<file path="src/rtl/axi4s_demux_tid_if.sv">
// AXI4-Stream bundle between the merged input stream and the per-tid outputs
// of axi4s_demux_tid.
//   axi4s_i_*  : merged input stream (tvalid/tready/tlast/tid/tdata)
//   axi4s_o_*  : one stream per destination, packed [stream][bit]
// Modports:
//   slave  : the demux view (consumes axi4s_i_*, produces axi4s_o_*)
//   master : the surrounding fabric (drives axi4s_i_*, sinks axi4s_o_*)
interface axi4s_demux_tid_if #(
    parameter int nr_of_streams_p = -1,
    parameter int tdata_width_p   = -1,
    parameter int tid_bit_width_p = $clog2(nr_of_streams_p)
);
    logic                                               axi4s_i_tready;
    logic                                               axi4s_i_tvalid;
    logic                                               axi4s_i_tlast;
    logic [tid_bit_width_p-1:0]                         axi4s_i_tid;
    logic [tdata_width_p*8-1:0]                         axi4s_i_tdata;
    logic [nr_of_streams_p-1:0]                         axi4s_o_tready;
    logic [nr_of_streams_p-1:0]                         axi4s_o_tvalid;
    logic [nr_of_streams_p-1:0]                         axi4s_o_tlast;
    logic [nr_of_streams_p-1:0][tdata_width_p*8-1:0]    axi4s_o_tdata;

    modport slave (
        output axi4s_i_tready,
        input  axi4s_i_tvalid, axi4s_i_tlast, axi4s_i_tid, axi4s_i_tdata,
        input  axi4s_o_tready,
        output axi4s_o_tvalid, axi4s_o_tlast, axi4s_o_tdata
    );

    modport master (
        input  axi4s_i_tready,
        output axi4s_i_tvalid, axi4s_i_tlast, axi4s_i_tid, axi4s_i_tdata,
        output axi4s_o_tready,
        input  axi4s_o_tvalid, axi4s_o_tlast, axi4s_o_tdata
    );
endinterface

</file>
<file path="src/rtl/axi4s_demux_tid.sv">
// axi4s_demux_tid: routes each packet of a merged AXI4-Stream to output
// stream number tid. The destination is locked on the first beat and held
// until tlast; packets whose tid has no output are swallowed and reported
// with a one-cycle drop_pulse. Each output is a single register stage, so an
// accepted beat shows up one clock later and a ready output sustains 1 beat/clk.
//
// Ports:
//   clk, rst_n    clock, asynchronous active-low reset
//   s             axi4s_demux_tid_if.slave (input stream + per-output streams)
//   drop_pulse    high for one cycle after the tlast beat of a dropped packet
// Optional (macro AXI4S_DEMUX_STATS_EN):
//   stats_clr     synchronous clear of all counters (wins over an increment)
//   pkt_cnt       per-output count of tlast handshakes, wraps at 2^32
//   drop_cnt      count of drop_pulse cycles, wraps at 2^32

// One output register stage. A load always wins; otherwise the stage empties
// on its own handshake. Data only changes on a load, so it is stable while
// tvalid is held.
module axi4s_demux_tid_lane #(
    parameter int DW = 8
) (
    input  logic          clk,
    input  logic          rst_n,
    input  logic          load,
    input  logic [DW-1:0] tdata_in,
    input  logic          tlast_in,
    input  logic          tready,
    output logic          tvalid,
    output logic          tlast,
    output logic [DW-1:0] tdata
);
    always_ff @(posedge clk or negedge rst_n) begin
        if (!rst_n) begin
            tvalid <= 1'b0;
            tlast  <= 1'b0;
            tdata  <= '0;
        end else if (load) begin
            tvalid <= 1'b1;
            tlast  <= tlast_in;
            tdata  <= tdata_in;
        end else if (tvalid && tready) begin
            tvalid <= 1'b0;
        end
    end
endmodule

module axi4s_demux_tid #(
    parameter int nr_of_streams_p = -1,
    parameter int tdata_width_p   = -1,
    parameter int tid_bit_width_p = $clog2(nr_of_streams_p)
) (
    input  logic                              clk,
    input  logic                              rst_n,
    axi4s_demux_tid_if.slave                  s,
    output logic                              drop_pulse
`ifdef AXI4S_DEMUX_STATS_EN
    ,
    input  logic                              stats_clr,
    output logic [nr_of_streams_p-1:0][31:0]  pkt_cnt,
    output logic [31:0]                       drop_cnt
`endif
);
    localparam int DW = tdata_width_p * 8;
    // With a power-of-two stream count every tid has an output and DROP
    // can never be entered.
    localparam bit TID_FULL = ((1 << tid_bit_width_p) == nr_of_streams_p);

    typedef enum logic [1:0] {IDLE, ROUTE, DROP} state_t;

    state_t                     state_q, state_d;
    logic [tid_bit_width_p-1:0] dest_q, dest_d, dest_sel;
    logic                       tid_ok, sel_busy, ready, drop_d, route_acc;
    logic [nr_of_streams_p-1:0] load;

    assign tid_ok   = TID_FULL || (32'(s.axi4s_i_tid) < 32'(nr_of_streams_p));
    // Packet start uses the live tid; the rest of the packet the locked one.
    assign dest_sel = (state_q == ROUTE) ? dest_q : s.axi4s_i_tid;
    assign s.axi4s_i_tready = ready;

    // Selected output can't take a beat: full and not draining this cycle.
    always_comb begin
        sel_busy = 1'b0;
        for (int i = 0; i < nr_of_streams_p; i++) begin
            if (dest_sel == tid_bit_width_p'(i))
                sel_busy = s.axi4s_o_tvalid[i] && !s.axi4s_o_tready[i];
        end
    end

    always_comb begin
        state_d   = state_q;
        dest_d    = dest_q;
        ready     = !sel_busy;
        drop_d    = 1'b0;
        route_acc = 1'b0;
        unique case (state_q)
            IDLE: begin
                if (!tid_ok) begin
                    ready = 1'b1;
                    if (s.axi4s_i_tvalid) begin
                        if (s.axi4s_i_tlast) drop_d  = 1'b1;
                        else                 state_d = DROP;
                    end
                end else if (s.axi4s_i_tvalid && ready) begin
                    route_acc = 1'b1;
                    if (!s.axi4s_i_tlast) begin
                        state_d = ROUTE;
                        dest_d  = s.axi4s_i_tid;
                    end
                end
            end
            ROUTE: begin
                if (s.axi4s_i_tvalid && ready) begin
                    route_acc = 1'b1;
                    if (s.axi4s_i_tlast) state_d = IDLE;
                end
            end
            DROP: begin
                ready = 1'b1;
                if (s.axi4s_i_tvalid && s.axi4s_i_tlast) begin
                    drop_d  = 1'b1;
                    state_d = IDLE;
                end
            end
            default: state_d = IDLE;
        endcase
    end

    always_comb begin
        load = '0;
        for (int i = 0; i < nr_of_streams_p; i++)
            load[i] = route_acc && (dest_sel == tid_bit_width_p'(i));
    end

    always_ff @(posedge clk or negedge rst_n) begin
        if (!rst_n) begin
            state_q    <= IDLE;
            dest_q     <= '0;
            drop_pulse <= 1'b0;
        end else begin
            state_q    <= state_d;
            dest_q     <= dest_d;
            drop_pulse <= drop_d;
        end
    end

    for (genvar g = 0; g < nr_of_streams_p; g++) begin : g_lane
        axi4s_demux_tid_lane #(.DW(DW)) u_lane (
            .clk      (clk),
            .rst_n    (rst_n),
            .load     (load[g]),
            .tdata_in (s.axi4s_i_tdata),
            .tlast_in (s.axi4s_i_tlast),
            .tready   (s.axi4s_o_tready[g]),
            .tvalid   (s.axi4s_o_tvalid[g]),
            .tlast    (s.axi4s_o_tlast[g]),
            .tdata    (s.axi4s_o_tdata[g])
        );
    end

`ifdef AXI4S_DEMUX_STATS_EN
    always_ff @(posedge clk or negedge rst_n) begin
        if (!rst_n) begin
            pkt_cnt  <= '0;
            drop_cnt <= '0;
        end else if (stats_clr) begin
            pkt_cnt  <= '0;
            drop_cnt <= '0;
        end else begin
            for (int i = 0; i < nr_of_streams_p; i++) begin
                if (s.axi4s_o_tvalid[i] && s.axi4s_o_tready[i] && s.axi4s_o_tlast[i])
                    pkt_cnt[i] <= pkt_cnt[i] + 32'd1;
            end
            if (drop_pulse) drop_cnt <= drop_cnt + 32'd1;
        end
    end
`endif
endmodule
</file>
<file path="src/flat_wrapper.sv">
// flat-port wrapper written by rule: the top's interface ports become plain ports
module axi4s_demux_tid_flat 
#(
    parameter int nr_of_streams_p = -1,
    parameter int tdata_width_p   = -1,
    parameter int tid_bit_width_p = $clog2(nr_of_streams_p)
)
  (clk, rst_n, drop_pulse, s_axi4s_i_tready, s_axi4s_i_tvalid, s_axi4s_i_tlast, s_axi4s_i_tid, s_axi4s_i_tdata, s_axi4s_o_tready, s_axi4s_o_tvalid, s_axi4s_o_tlast, s_axi4s_o_tdata);
  axi4s_demux_tid_if #(.nr_of_streams_p(nr_of_streams_p), .tdata_width_p(tdata_width_p), .tid_bit_width_p(tid_bit_width_p)) s_i ();
  input  logic clk;
  input  logic rst_n;
  output logic drop_pulse;
  output wire logic [$bits(s_i.axi4s_i_tready)-1:0] s_axi4s_i_tready;
  input wire logic [$bits(s_i.axi4s_i_tvalid)-1:0] s_axi4s_i_tvalid;
  input wire logic [$bits(s_i.axi4s_i_tlast)-1:0] s_axi4s_i_tlast;
  input wire logic [$bits(s_i.axi4s_i_tid)-1:0] s_axi4s_i_tid;
  input wire logic [$bits(s_i.axi4s_i_tdata)-1:0] s_axi4s_i_tdata;
  input wire logic [$bits(s_i.axi4s_o_tready)-1:0] s_axi4s_o_tready;
  output wire logic [$bits(s_i.axi4s_o_tvalid)-1:0] s_axi4s_o_tvalid;
  output wire logic [$bits(s_i.axi4s_o_tlast)-1:0] s_axi4s_o_tlast;
  output wire logic [$bits(s_i.axi4s_o_tdata)-1:0] s_axi4s_o_tdata;
  assign s_axi4s_i_tready = s_i.axi4s_i_tready;
  assign s_i.axi4s_i_tvalid = s_axi4s_i_tvalid;
  assign s_i.axi4s_i_tlast = s_axi4s_i_tlast;
  assign s_i.axi4s_i_tid = s_axi4s_i_tid;
  assign s_i.axi4s_i_tdata = s_axi4s_i_tdata;
  assign s_i.axi4s_o_tready = s_axi4s_o_tready;
  assign s_axi4s_o_tvalid = s_i.axi4s_o_tvalid;
  assign s_axi4s_o_tlast = s_i.axi4s_o_tlast;
  assign s_axi4s_o_tdata = s_i.axi4s_o_tdata;
  axi4s_demux_tid #(.nr_of_streams_p(nr_of_streams_p), .tdata_width_p(tdata_width_p), .tid_bit_width_p(tid_bit_width_p)) u_core (.clk(clk), .rst_n(rst_n), .s(s_i), .drop_pulse(drop_pulse));
endmodule
</file>
<file path="config.mk">
export PLATFORM = ihp-sg13g2
export DESIGN_NAME = axi4s_demux_tid_flat
export DESIGN_NICKNAME = d
export VERILOG_FILES = /design/src/rtl/axi4s_demux_tid_if.sv /design/src/rtl/axi4s_demux_tid.sv /design/src/flat_wrapper.sv
export SDC_FILE = /design/constraint.sdc
export NUM_CORES = 1
export LEC_CHECK = 0
export ABC_CLOCK_PERIOD_IN_PS = 800
export BUFFER_PORTS_ARGS = -buffer_cell sg13g2_buf_2
export CORE_AREA = 20 20 83 86
export DETAILED_ROUTE_END_ITERATION = 16
export DIE_AREA = 0 0 103 106
export PLACE_DENSITY_LB_ADDON = 0.12
export SLEW_MARGIN = 20
export SYNTH_ARGS = -nofsm -noshare
export SYNTH_HDL_FRONTEND = slang
export SYNTH_HIERARCHICAL = 1
export SYNTH_SLANG_ARGS = --single-unit
</file>
<file path="constraint.sdc">
create_clock -name clk -period 0.8 [get_ports clk]
set_input_delay 0.08 -clock clk [delete_from_list [all_inputs] [get_ports clk]]
set_output_delay 0.08 -clock clk [all_outputs]
set_load 0.05 [all_outputs]
</file>
==> reports/results.tsv <==
metric	value	unit
number of buffers created by CTS	3	
total track usage	3.51	%
critical-path cell list	buf_2 > nand4_1 > nor4_2 > nand3_1 > a221oi_1	
Crit-path slowest cell	nor4_2	
gpl congestion	0.611	
die width	103	um
HP Class	input port to flop	
Rel. slew slack	93.4	%
CTS root buf	buf_2	
Worst R2R Path Depth	4	
critical path class	input port to flop	
Worst EP arrival	0.73	ns
power per standard cell area	559	nW/um^2
H-tree Lvls	1	
CP Max Fanout	3	
Synth warnings	151	
RR Startpoint	u_core/state_q[1]$_DFFE_PN0P_	
Tap Cells	0	
PortBufs	36	
Sw Ratio	42.5	%
core footprint	3770	sq um
fin nets	152	
max_cap viols	0	
RSZ-0062 raised after global routing	yes	
number of fillers in the final layout	284	
CTS tree	done	
worst slew pin tran	0.165	ns
reg-to-reg slack, setup	0.17	ns
Vias	373	
Sink Count	3	
Slew Limit Fails	0	
antenna violations before repair	0	
WP data required	0.80	ns
combinational power share	43.5	%
Post-Syn Area	653	sq um
area growth from synthesis to final layout	63.9	%
deepest clock path buffer count	2	
Setup TNS	0	ns
Residual DRC	0	
DR vias/cell	3.66	
status	complete, no violations	
LEAKAGE	169	nW
Clk pin slew, worst setup/hold paths	0.03	ns
CP startpoint	s_axi4s_i_tid[8]	
WL final	2750	um
total gr overflow	0	
Max stage delay on crit path	0.21	ns
final hold violation count	0	
Clock power frac	21.8	%
die area	10900	sq um
Reg power frac	34.7	%
Ant. Diodes	0	
Mean Syn Cell Area	10.5	sq um
DIE HEIGHT	106	um
skew final	0.00580	ns
initial detailed-routing violation count	17	
number of global-route vias before repair	460	
worst skew pair latency	0.14	ns
cell family with the largest share of critical-path delay	simple AND/OR/NAND/NOR gates	
# rows	16	
effective utilization at floorplan	17.3	%
final setup vio count	0	
Hold-fix buffers, CTS	0	
wire per inst	27.0	um
worst slack, placed	-0.0826	ns
drt first pass iters	2	
R2R Path End	u_core/state_q[0]$_DFFE_PN0P_	
Psw	0.000254	W
antenna violation net count after detailed routing	0	
Startpoint Class	input port	
layout cell share with drive strength beyond 1	40.2	%
I/O pins	87	
Hold Path Depth	2	
first-pass GRT wire length	3780	um
Crit. End Element	flop	
pin count of the biggest net entering global routing	6	
max-fanout violation count	0	
clock period minus worst slack	0.723	ns
Hold EP	u_core/state_q[1]$_DFFE_PN0P_	
Bufs and invs on worst path	1	
fin crit share	90.4	%
Worst VDD drop	1.55	mV
startpoint of the worst hold path	s_axi4s_i_tlast	
internal power	0.000344	W
fmax	1380	MHz
Mapped Cells	62	
Setup WS post-layout	0.0771	ns
-- cells in the final DEF, fill, tap and decap left out --
cell type / n
buf_2: 35
a221oi_1: 1
dfrbpq_1: 3
buf_1: 2
a21o_1: 1
nor4_2: 2
tielo: 36
nand3_1: 1
nor3_1: 1
buf_8: 4
a21oi_1: 3
tiehi: 1
inv_1: 2
nand2_1: 2
nand4_1: 8
-- registers in the layout, indices dropped and copies added, names as in the netlist --
register           cells
u_core/drop_pulse      1
u_core/state_q         2
-- metal layers --
metal	up-vias	track usage [%]	wire length, um
Metal3	0	5.89	1280
Metal1	220	-	-
Metal4	0	0	0
Metal2	153	8.51	1470
Metal5	-	0	0
-- layout make-up --
class	count	area (sq um)	share of cell area (%)
clock buffers	3	27.2	2.54
clock inverters	1	5.44	0.508
inverters	1	5.44	0.508
multi-input cells	19	218	20.3
flip-flops and latches	3	147	13.7
tie cells	37	269	25.1
repair buffers	38	399	37.3
-- power groups by stage --
stage	clock [W]	sequential, W	combinational (W)
global placement	0	0.000210	0.000235
floorplan	0	0.000209	0.000212
detailed placement	0	0.000210	0.000236
finish	0.000130	0.000208	0.000260
global route	0.000139	0.000208	0.000275
CTS	0.000129	0.000208	0.000236
-- through the flow --
stage / cell area, sq um / power [W] / hold WS, ns / std cells / util [%]
final: 1070 / 0.000598 / 0.106 / 102 / 28.4
after CTS: 998 / 0.000573 / 0.106 / 100 / 26.4
after global routing: 1070 / 0.000622 / 0.115 / 102 / 28.4
after detailed placement: 965 / 0.000446 / 0.252 / 96 / 25.6
after global placement: 965 / 0.000445 / 0.248 / 96 / 25.6
after floorplan: 907 / 0.000421 / 0.162 / 97 / -
-- worst max path at each step --
stage                                     to  slack, ns  depth (start not counted)
6_report       u_core/state_q[1]$_DFFE_PN0P_       0.08                          5
4_1_cts        u_core/state_q[1]$_DFFE_PN0P_       0.06                          5
3_5_place_dp   u_core/state_q[1]$_DFFE_PN0P_      -0.08                          5
3_3_place_gp   u_core/state_q[1]$_DFFE_PN0P_      -0.07                          5
2_1_floorplan  u_core/state_q[1]$_DFFE_PN0P_       0.06                          4
5_1_grt        u_core/state_q[1]$_DFFE_PN0P_      -0.02                          5
-- timing repair --
action,CTS,global route
setup endpoints to repair,0,1
setup buffers,0,2
resized for setup,0,4
hold endpoints to repair,0,0
No activity file was read; power rests on OpenSTA's default activity.
